==> config.mk <==
export PLATFORM = ihp-sg13g2
export DESIGN_NAME = seg_write_back
export DESIGN_NICKNAME = d
export VERILOG_FILES = /design/src/rtl/seg_write_back_pkg.sv /design/src/rtl/seg_write_back_load_formatter.sv /design/src/rtl/seg_write_back.sv
export SDC_FILE = /design/constraint.sdc
export NUM_CORES = 1
export LEC_CHECK = 0
export BUFFER_PORTS_ARGS = -buffer_cell sg13g2_buf_4
export CORE_MARGIN = 24
export CORE_UTILIZATION = 25
export DETAILED_ROUTE_END_ITERATION = 6
export MAX_ROUTING_LAYER = Metal4
export PLACE_DENSITY_LB_ADDON = 0.05
export SYNTH_ARGS = -nofsm -noshare
export SYNTH_HDL_FRONTEND = slang
export SYNTH_SLANG_ARGS = --single-unit
==> constraint.sdc <==
create_clock -name i_clk -period 2.4 [get_ports i_clk]
set_input_delay 0.36 -clock i_clk [delete_from_list [all_inputs] [get_ports i_clk]]
set_output_delay 0.36 -clock i_clk [all_outputs]
set_load 0.01 [all_outputs]
==> src/rtl/seg_write_back_pkg.sv <==
// Shared MIPS datapath parameters: widths, WB control bus bit positions and
// load-format bit positions used by the write-back stage.
package seg_write_back_pkg;
    localparam int MIPS_LEN        = 32;
    localparam int MIPS_NB_ADDR    = 5;
    localparam int MIPS_NB_CTRL_WB = 2;
    localparam int NB_FMT          = 3;

    localparam int WB_REGWRITE = 1;
    localparam int WB_MEMTOREG = 0;

    localparam int FMT_LB  = 2;
    localparam int FMT_LH  = 1;
    localparam int FMT_UNS = 0;
endpackage

==> src/rtl/seg_write_back_load_formatter.sv <==
// Load lane select and sign/zero extension for LB/LH/LBU/LHU/LW.
module load_formatter
    import seg_write_back_pkg::*;
#(
    parameter int LEN = MIPS_LEN
) (
    input  logic [LEN-1:0]    word,
    input  logic [1:0]        lane,
    input  logic [NB_FMT-1:0] fmt,
    output logic [LEN-1:0]    data
);
    logic [7:0]  byte_v;
    logic [15:0] half_v;

    // Little-endian lanes; lane[0] is ignored for halfwords (no alignment trap).
    always_comb begin
        byte_v = word[{lane, 3'b000} +: 8];
        half_v = lane[1] ? word[31:16] : word[15:0];
        data   = word;
        if (fmt[FMT_LB])
            data = fmt[FMT_UNS] ? LEN'(byte_v) : {{(LEN-8){byte_v[7]}}, byte_v};
        else if (fmt[FMT_LH])
            data = fmt[FMT_UNS] ? LEN'(half_v) : {{(LEN-16){half_v[15]}}, half_v};
    end
endmodule

==> src/rtl/seg_write_back.sv <==
// MEM/WB pipeline register plus write-back data select and retire counter.
module seg_write_back
    import seg_write_back_pkg::*;
#(
    parameter int LEN        = MIPS_LEN,
    parameter int NB_ADDR    = MIPS_NB_ADDR,
    parameter int NB_CTRL_WB = MIPS_NB_CTRL_WB
) (
    input  logic                  i_clk,
    input  logic                  i_rst,
    input  logic                  i_stall,
    input  logic                  i_flush,
    input  logic                  i_valid,
    input  logic [NB_CTRL_WB-1:0] i_ctrl_wb_bus,
    input  logic [2:0]            i_load_fmt,
    input  logic                  i_link,
    input  logic [LEN-1:0]        i_PC,
    input  logic [LEN-1:0]        i_read_data,
    input  logic [LEN-1:0]        i_alu_result,
    input  logic [NB_ADDR-1:0]    i_write_reg,
    input  logic                  i_count_clr,
    output logic [NB_ADDR-1:0]    o_write_reg,
    output logic [LEN-1:0]        o_write_data,
    output logic                  o_RegWrite,
    output logic                  o_valid,
    output logic [31:0]           o_retired_count
);
    logic                  valid_q;
    logic [NB_CTRL_WB-1:0] ctrl_q;
    logic [2:0]            fmt_q;
    logic                  link_q;
    logic [LEN-1:0]        pc_q;
    logic [LEN-1:0]        rdata_q;
    logic [LEN-1:0]        alu_q;
    logic [NB_ADDR-1:0]    wreg_q;
    logic [31:0]           retired_q;
    logic [LEN-1:0]        load_data;

    // A flush only kills valid/RegWrite; the rest of the payload is don't-care.
    always_ff @(posedge i_clk or negedge i_rst) begin
        if (!i_rst) begin
            valid_q <= 1'b0;
            ctrl_q  <= '0;
            fmt_q   <= '0;
            link_q  <= 1'b0;
            pc_q    <= '0;
            rdata_q <= '0;
            alu_q   <= '0;
            wreg_q  <= '0;
        end else if (i_flush) begin
            valid_q              <= 1'b0;
            ctrl_q[WB_REGWRITE]  <= 1'b0;
        end else if (!i_stall) begin
            valid_q <= i_valid;
            ctrl_q  <= i_ctrl_wb_bus;
            fmt_q   <= i_load_fmt;
            link_q  <= i_link;
            pc_q    <= i_PC;
            rdata_q <= i_read_data;
            alu_q   <= i_alu_result;
            wreg_q  <= i_write_reg;
        end
    end

    // An instruction retires on the edge it leaves WB, i.e. valid and not held.
    always_ff @(posedge i_clk or negedge i_rst) begin
        if (!i_rst)
            retired_q <= '0;
        else if (i_count_clr)
            retired_q <= '0;
        else if (valid_q && !i_stall)
            retired_q <= retired_q + 32'd1;
    end

    load_formatter #(.LEN(LEN)) u_load_formatter (
        .word (rdata_q),
        .lane (alu_q[1:0]),
        .fmt  (fmt_q),
        .data (load_data)
    );

    assign o_write_reg     = wreg_q;
    assign o_valid         = valid_q;
    assign o_RegWrite      = valid_q & ctrl_q[WB_REGWRITE] & (wreg_q != '0);
    assign o_write_data    = link_q              ? pc_q      :
                             ctrl_q[WB_MEMTOREG] ? load_data : alu_q;
    assign o_retired_count = retired_q;
endmodule

==> flow_summary.toml, run 1 <==
[floorplan]
tapCellCount = 0
die_h_um = 272.4
start_util_pct = 25.61
coreArea_um2 = 49140
pin_count = 184
std_cell_rows = 58
die-area_um2 = 74180
fp.dieW_um = 272.4

[critical_path]
cp-start-kind = "flip-flop"
crit_required_ns = 2.04
regToRegSetupSlack_ns = 0.78
critPathArrivalTime_ns = 1.81
crit_type = "reg2out"
crit_path_max_fanout = 8
crit_path_end_kind = "primary output"

[logic_synthesis]
ys_ff_latch = 140
avgSynthCellArea_um2 = 20.33
synth_warnings = 1
seq_area_frac_synth_pct = 54.50
syn_inst = 619
synthDistinctLibCells = 30
syn_area_um2 = 12580
syn-num-nets = 732

[drt]
drt_iter0_drc = 247
wire_per_inst_um = 38.51
vias = 5362
viasPerCell = 6.011
wl_um = 34350
drtPass1Iterations = 4
drc_errors = 0
ant_nets = 0

[placed_design]
port_buffers = 183
place.gp.congestion = 0.6532
hpwlAfterDp_um = 28110
dp_slack_ns = 0.5610

[sta]
rsz0062_at_grt = "no"
final.period_utilization_pct = 90.30
setup_viol = 0
slew_viol_final = 0
timing_hold_violations_final = 0
final.setup_skew_ns = 0.004223
maxSlewHeadroom_pct = 81.71
fmax_ghz = 0.4614
max_slew.worst_pin.slew_ns = 0.4585
drv_fanout = 1
holdWs_ns = 0.1171
fin_ws_ns = 0.2328
fin_tns_setup_ns = 0
period_minus_slack_ns = 2.167

[cells_and_area]
area_growth_pct = 35.24
diodes = 0
final_nets = 995
drive_gt1_share_pct = 27.58

[grt]
overflow = 0
track_usage_pct = 8.435
grt_max_degree = 17
grt_pass1_wl_um = 49320
antenna_found_initial = 0
grt_pass1_vias = 6130

[clock_network]
cts_tree = "built"
clkSlewWorstSetupHoldPaths_ns = 0.03
clkSinkCount = 140
cts_max_level = 5
cts_resized = 0
cts_made_buffers = 49
cts_hold_buf = 0
cts_root_buf = "buf_8"
clockBufferDepth = 3
post_cts.repair.setup_buffers = 0
insertion_delay_ns = 0.37

[job]
drv_cap = 0

[power]
power.density_nw_per_um2 = 439.8
ir_worst_vdd_mv = 6.396
power.leakage_nw = 2140
p_total_w = 0.007485

[worst_hold_path]
min_path_type = "in2reg"

[status]
violations = "fanout limit"
status = "complete, but fails checks"
-- final timing paths --
kind | endpoint | from | cells after the start
max | o_write_data[4] | alu_q[1] | 6
max reg2reg | o_retired_count[31] | o_retired_count[12] | 5
min | ctrl_q[1] | i_flush | 2
min reg2reg | ctrl_q[1] | ctrl_q[1] | 2
max in group asynchronous | alu_q[14] | i_rst | 4
min in group asynchronous | pc_q[21] | i_rst | 1
-- layout by cell type, fill, tap and decap left out --
master    Yosys  routed
or3_1         5       5
a22oi_1       8       8
nand2_1      26      26
inv_1        11      23
nor3_1        5       5
nand4_1       8       8
nor2_1       35      35
and2_1        4       4
nor4_2        1       1
nor4_1        5       5
o21ai_1      50      50
a21o_1       16      16
dfrbpq_1    140     140
nand3b_1      2       2
mux4_1        6       6
a21oi_2       1       2
nor2b_1       1       1
nand2b_1     51      51
or2_1         1       1
nand3_1       9       9
xor2_1       13      13
buf_8         2      35
and4_1        1       1
buf_1        40      67
mux2_1      119     119
buf_16        0      16
buf_4         2     183
xnor2_1      16      16
buf_2         5       9
and3_1        2       2
a21oi_1      34      33
-- through the flow --
stage	util, %	area (µm²)	std cells
2_1_floorplan	-	12580	619
3_3_place_gp	31.43	15440	831
3_5_place_dp	31.43	15440	831
4_1_cts	34.62	17010	892
5_1_grt	34.63	17020	892
6_report	34.63	17020	892
-- power by group --
part | internal, W | total [W] | switching (W)
logic | 0.000593 | 0.00105 | 0.000459
registers | 0.00344 | 0.00358 | 0.000136
clock network | 0.00199 | 0.00286 | 0.000866
total | 0.00602 | 0.00748 | 0.00146
-- cell families after synthesis --
| kind of cell | count (synthesis) | synth area share, % |
|---|---|---|
| muxes | 125 | 18.97 |
| DFF | 140 | 54.50 |
| AOI/OAI and AO/OA | 109 | 8.475 |
| buffers and inverters | 60 | 3.749 |
| xor gates and xnor gates | 29 | 3.345 |
| and+or+nand+nor | 156 | 10.96 |
-- cell usage after synthesis --
cell / number / share of area [%]
dfrbpq_1: 140 / 54
a22oi_1: 8 / 0.69
and4_1: 1 / 0.12
nand3b_1: 2 / 0.20
buf_1: 40 / 2.3
nand2_1: 26 / 1.5
nor3_1: 5 / 0.36
and3_1: 2 / 0.20
xor2_1: 13 / 1.5
buf_4: 2 / 0.23
nor2_1: 35 / 2.0
nand4_1: 8 / 0.69
nor4_2: 1 / 0.17
a21oi_1: 34 / 2.5
nand2b_1: 51 / 3.7
buf_8: 2 / 0.37
a21o_1: 16 / 1.6
nor2b_1: 1 / 0.072
nor4_1: 5 / 0.43
or3_1: 5 / 0.50
inv_1: 11 / 0.48
mux2_1: 119 / 17
and2_1: 4 / 0.29
mux4_1: 6 / 1.8
a21oi_2: 1 / 0.12
or2_1: 1 / 0.072
xnor2_1: 16 / 1.8
nand3_1: 9 / 0.65
o21ai_1: 50 / 3.6
buf_2: 5 / 0.36
-- area by class of cell --
cell class / count / area, µm²
clock buffers: 49 / 1504
clock inverters: 12 / 65.32
fillers: 3129 / 32130
inverters: 11 / 59.88
multi-input cells: 419 / 5260
flip-flops and latches: 140 / 6858
repair buffers: 261 / 3271
-- critical path: stages, from the launching register on --
cell      delay (ns)
dfrbpq_1        0.32
nand2_1         0.31
buf_2           0.22
mux2_1          0.16
o21ai_1         0.11
o21ai_1         0.16
buf_4           0.14
-- per-layer routing --
layer | wire [µm] | part of all wire [%] | global-route usage, %
Metal4 | 131 | 0.38 | 0
Metal5 | 0 | 0 | -
Metal2 | 18120 | 53 | 14.21
Metal3 | 16100 | 47 | 10.54
No activity file was read; power rests on OpenSTA's default activity.
==> run 2: changes to the inputs <==
--- a/config.mk
+++ b/config.mk
@@ -11,6 +11,7 @@
 export DETAILED_ROUTE_END_ITERATION = 6
 export MAX_ROUTING_LAYER = Metal4
 export PLACE_DENSITY_LB_ADDON = 0.05
+export REMOVE_ABC_BUFFERS = 1
 export SYNTH_ARGS = -nofsm -noshare
 export SYNTH_HDL_FRONTEND = slang
 export SYNTH_SLANG_ARGS = --single-unit
==> flow_summary.toml, run 2 (same netlist as run 1, synthesis figures left out) <==
[drt]
drt_iter0_drc = 211
route.metal3.wl_um = 16650
metal2_length_um = 16970
wl_um = 33730
wire_per_inst_um = 37.73
vias = 5276
drc_errors = 0
drtPass1Iterations = 4
ant_nets = 0
route.metal4.wl_um = 112
viasPerCell = 5.902

[critical_path]
critPathLaunch = "ctrl_q[0]"
cp-start-kind = "flip-flop"
regToRegSetupSlack_ns = 0.77
critPathArrivalTime_ns = 1.75
ff2ff_path_depth = 5
crit_path_end_kind = "primary output"
crit_required_ns = 2.04
reg2reg_to = "o_retired_count[31]"
endpoint = "o_write_data[10]"
crit_path_max_fanout = 8
timing.rr.start = "o_retired_count[12]"
crit_type = "reg2out"

[cells_and_area]
drive_gt1_share_pct = 26.62
final_area_um2 = 17000
fin_cells = 894
final.fill_count = 3131
diodes = 0
area_growth_pct = 35.09
final_nets = 997
layout_common_cells = "183 x buf_4, 140 x dfrbpq_1, 119 x mux2_1"
final_common_cell = "buf_4"

[sta]
max_slew.worst_pin.slew_ns = 0.3466
period_minus_slack_ns = 2.115
fin_ws_ns = 0.2852
fin_tns_setup_ns = 0
slew_viol_final = 0
final.period_utilization_pct = 88.12
fmax_ghz = 0.4729
final.setup_skew_ns = 0.004560
timing_hold_violations_final = 0
maxSlewHeadroom_pct = 86.18
setup_viol = 0
drv_fanout = 1
rsz0062_at_grt = "no"

[power]
power.density_nw_per_um2 = 441.3
power.leakage_nw = 2141
ir_worst_vdd_mv = 6.050
p_total_w = 0.007503

[job]
drv_cap = 0

[status]
violations = "fanout limit"
status = "complete, but fails checks"

[clock_network]
cts_resized = 0
clkSlewWorstSetupHoldPaths_ns = 0.03
cts_max_level = 5
cts_tree = "built"
cts_hold_buf = 0
cts_root_buf = "buf_8"
cts_made_buffers = 49
insertion_delay_ns = 0.37
clockBufferDepth = 3
clkSinkCount = 140
post_cts.repair.setup_buffers = 0

[grt]
grt_max_degree = 17
antenna_found_initial = 0
track_usage_pct = 8.409
grt_pass1_wl_um = 49280
overflow = 0
grt_pass1_vias = 6156

[placed_design]
place.gp.congestion = 0.6516
port_buffers = 183
dp_cells = 833
place_area_um2 = 15430
hpwlAfterDp_um = 26960
dp_slack_ns = 0.5849

[floorplan]
fp.dieW_um = 272.4
tapCellCount = 0
coreArea_um2 = 49140
die_h_um = 272.4
pin_count = 184
start_util_pct = 25.61
die-area_um2 = 74180
std_cell_rows = 58

[worst_hold_path]
min_path_type = "in2reg"
-- run 2: layout make-up --
cell class,instances,area [µm²],share of cell area (%)
Inverter,11,59.88,0.3522
Multi-Input combinational cell,419,5255,30.91
Clock buffer,49,1504,8.847
Clock inverter,12,65.32,0.3842
Timing Repair Buffer,263,3259,19.17
Sequential cell,140,6858,40.34
-- run 2: power by group --
group          switching, W  internal, W
clock network      0.000898      0.00199
registers          0.000120      0.00344
logic              0.000463     0.000591
-- run 2: through the flow --
stage | util, % | hold slack [ns]
3_3_place_gp | 31.40 | 0.2818
4_1_cts | 34.59 | 0.09308
6_report | 34.59 | 0.1236
3_5_place_dp | 31.40 | 0.2887
5_1_grt | 34.59 | 0.08188
2_1_floorplan | - | 0.2656
-- run 2: routing by layer --
| layer | part of all wire (%) | up-vias | GRT usage (%) |
|---|---|---|---|
| Metal1 | - | 2819 | - |
| Metal2 | 50 | 2433 | 13.82 |
| Metal3 | 49 | 24 | 10.78 |
| Metal4 | 0.33 | 0 | 0 |
| Metal5 | 0 | - | - |
-- run 2: worst min path at each step --
stage,slack (ns),depth (start not counted),endpoint,start
after detailed placement,0.29,2,ctrl_q[1],ctrl_q[1]
after global routing,0.08,2,ctrl_q[1],i_flush
after global placement,0.28,2,ctrl_q[1],ctrl_q[1]
after floorplan,0.27,2,ctrl_q[1],ctrl_q[1]
final,0.12,2,ctrl_q[1],i_flush
after CTS,0.09,2,ctrl_q[1],i_flush
-- run 2: worst max-delay path, stage by stage (launching register included) --
cell and delay, ns:
dfrbpq_1 0.26, nand2b_1 0.27, a21oi_1 0.15, buf_1 0.15, buf_1 0.24, a21oi_1 0.18
buf_4 0.12
==> run 3: changes to the inputs <==
--- a/config.mk
+++ b/config.mk
@@ -6,7 +6,6 @@
 export NUM_CORES = 1
 export LEC_CHECK = 0
 export BUFFER_PORTS_ARGS = -buffer_cell sg13g2_buf_4
-export CORE_MARGIN = 24
 export CORE_UTILIZATION = 25
 export DETAILED_ROUTE_END_ITERATION = 6
 export MAX_ROUTING_LAYER = Metal4
==> flow_summary.toml, run 3 (same netlist as run 1, synthesis figures left out) <==
[status]
status = "complete, but fails checks"
violations = "fanout limit"

[sta]
timing_hold_violations_final = 0
setup_viol = 0
fin_ws_ns = 0.2781
rsz0062_at_grt = "no"
slew_viol_final = 0
final.period_utilization_pct = 88.41
fin_tns_setup_ns = 0
period_minus_slack_ns = 2.122
final.setup_skew_ns = 0.004548
drv_fanout = 1
fmax_ghz = 0.4713
maxSlewHeadroom_pct = 78.31
max_slew.worst_pin.slew_ns = 0.5439
holdWs_ns = 0.1231

[cells_and_area]
final_nets = 996
final_common_cell = "buf_4"
drive_gt1_share_pct = 27.88
final_area_um2 = 17030
diodes = 0
layout_common_cells = "183 x buf_4, 140 x dfrbpq_1, 119 x mux2_1"
area_growth_pct = 35.31

[power]
power.density_nw_per_um2 = 439.8
ir_worst_vdd_mv = 9.050
power.leakage_nw = 2132

[critical_path]
crit_path_max_incr_delay_ns = 0.32
crit_path_end_kind = "primary output"
crit_type = "reg2out"
crit_path_max_fanout = 8
cpMaxStageDelayCell = "dfrbpq_1"
timing.rr.start = "o_retired_count[12]"
critPathLaunch = "alu_q[1]"
cp-start-kind = "flip-flop"
critPathArrivalTime_ns = 1.76
reg2reg_to = "o_retired_count[25]"
cpMostUsedCell = "o21ai_1"
crit_required_ns = 2.04
ff2ff_path_depth = 6
regToRegSetupSlack_ns = 0.80
crit_path_cell_trace = "nand2_1 -> buf_1 -> mux2_1 -> o21ai_1 -> o21ai_1 -> buf_4"

[clock_network]
cts_made_buffers = 49
cts_tree = "built"
clkSinkCount = 140
post_cts.repair.setup_buffers = 0
clockBufferDepth = 3
insertion_delay_ns = 0.37
cts_max_level = 5
cts_hold_buf = 0
cts_root_buf = "buf_8"
cts_resized = 0
clkSlewWorstSetupHoldPaths_ns = 0.03

[drt]
drtPass1Iterations = 4
viasPerCell = 6.018
vias = 5374
ant_nets = 0
wire_per_inst_um = 37.51
wl_um = 33500
drc_errors = 0
drt_iter0_drc = 170

[floorplan]
die_h_um = 259.4
coreArea_um2 = 49040
pin_count = 184
std_cell_rows = 58
die-area_um2 = 67270
fp.dieW_um = 259.4
tapCellCount = 0
start_util_pct = 25.66

[worst_hold_path]
min_to = "o_valid"
min_path_cells = 2
min_path_type = "in2reg"
hp-start = "i_flush"

[placed_design]
dp_slack_ns = 0.6715
port_buffers = 183
hpwlAfterDp_um = 26500
place.gp.congestion = 0.6800
place_area_um2 = 15460

[grt]
grt_max_degree = 17
track_usage_pct = 9.186
overflow = 0
antenna_found_initial = 0
grt_pass1_wl_um = 49560
grt_pass1_vias = 6296

[job]
drv_cap = 0
## run 3: cell types whose count changed in the layout (fill, tap and decap cells not counted)
cell / delta
buf_1: -12
buf_2: +10
buf_8: +1
## run 3: worst max-delay path, delay by kind of cell (launching register included)
kind	cells	cell delay, ns
flip-flops	1	0.32
buffers and inverters	2	0.31
AO/OA/AOI/OAI	2	0.32
multiplexers	1	0.16
AND/OR/NAND/NOR	1	0.28
## run 3: power breakdown
group / internal (W) / total (W) / switching (W)
clock: 0.00199 / 0.00287 / 0.000883
sequential: 0.00344 / 0.00357 / 0.000128
combinational: 0.000593 / 0.00105 / 0.000454
total: 0.00602 / 0.00749 / 0.00146
## run 3: worst max path at each step
stage	endpoint	slack, ns	cells past startpoint
after floorplan	alu_q[10]	-1.81	2
after global placement	o_write_data[4]	0.71	6
after detailed placement	o_write_data[6]	0.67	6
after CTS	o_write_data[6]	0.22	6
after global routing	o_write_data[22]	0.14	5
final	o_write_data[4]	0.28	6
## run 3: final cells by class
class / count / area [µm²]
Fill cell: 3122 / 32010
Inverter: 11 / 59.88
Sequential cell: 140 / 6858
Clock inverter: 12 / 65.32
Multi-Input combinational cell: 419 / 5255
Timing Repair Buffer: 262 / 3286
Clock buffer: 49 / 1504
## run 3: metrics by stage
step | total power, W | utilization [%] | instances
after floorplan | 0.004133 | - | 570
after global placement | 0.004664 | 31.52 | 832
after detailed placement | 0.004664 | 31.52 | 832
after CTS | 0.007568 | 34.72 | 893
after global routing | 0.007794 | 34.72 | 893
final | 0.007488 | 34.72 | 893
## run 3: per-layer routing
metal	vias to the layer above	wire, µm	GRT usage, %
Metal2	2514	16500	14.74
Metal1	2816	-	-
Metal4	0	213	0
Metal3	44	16790	12.04
Metal5	-	0	-
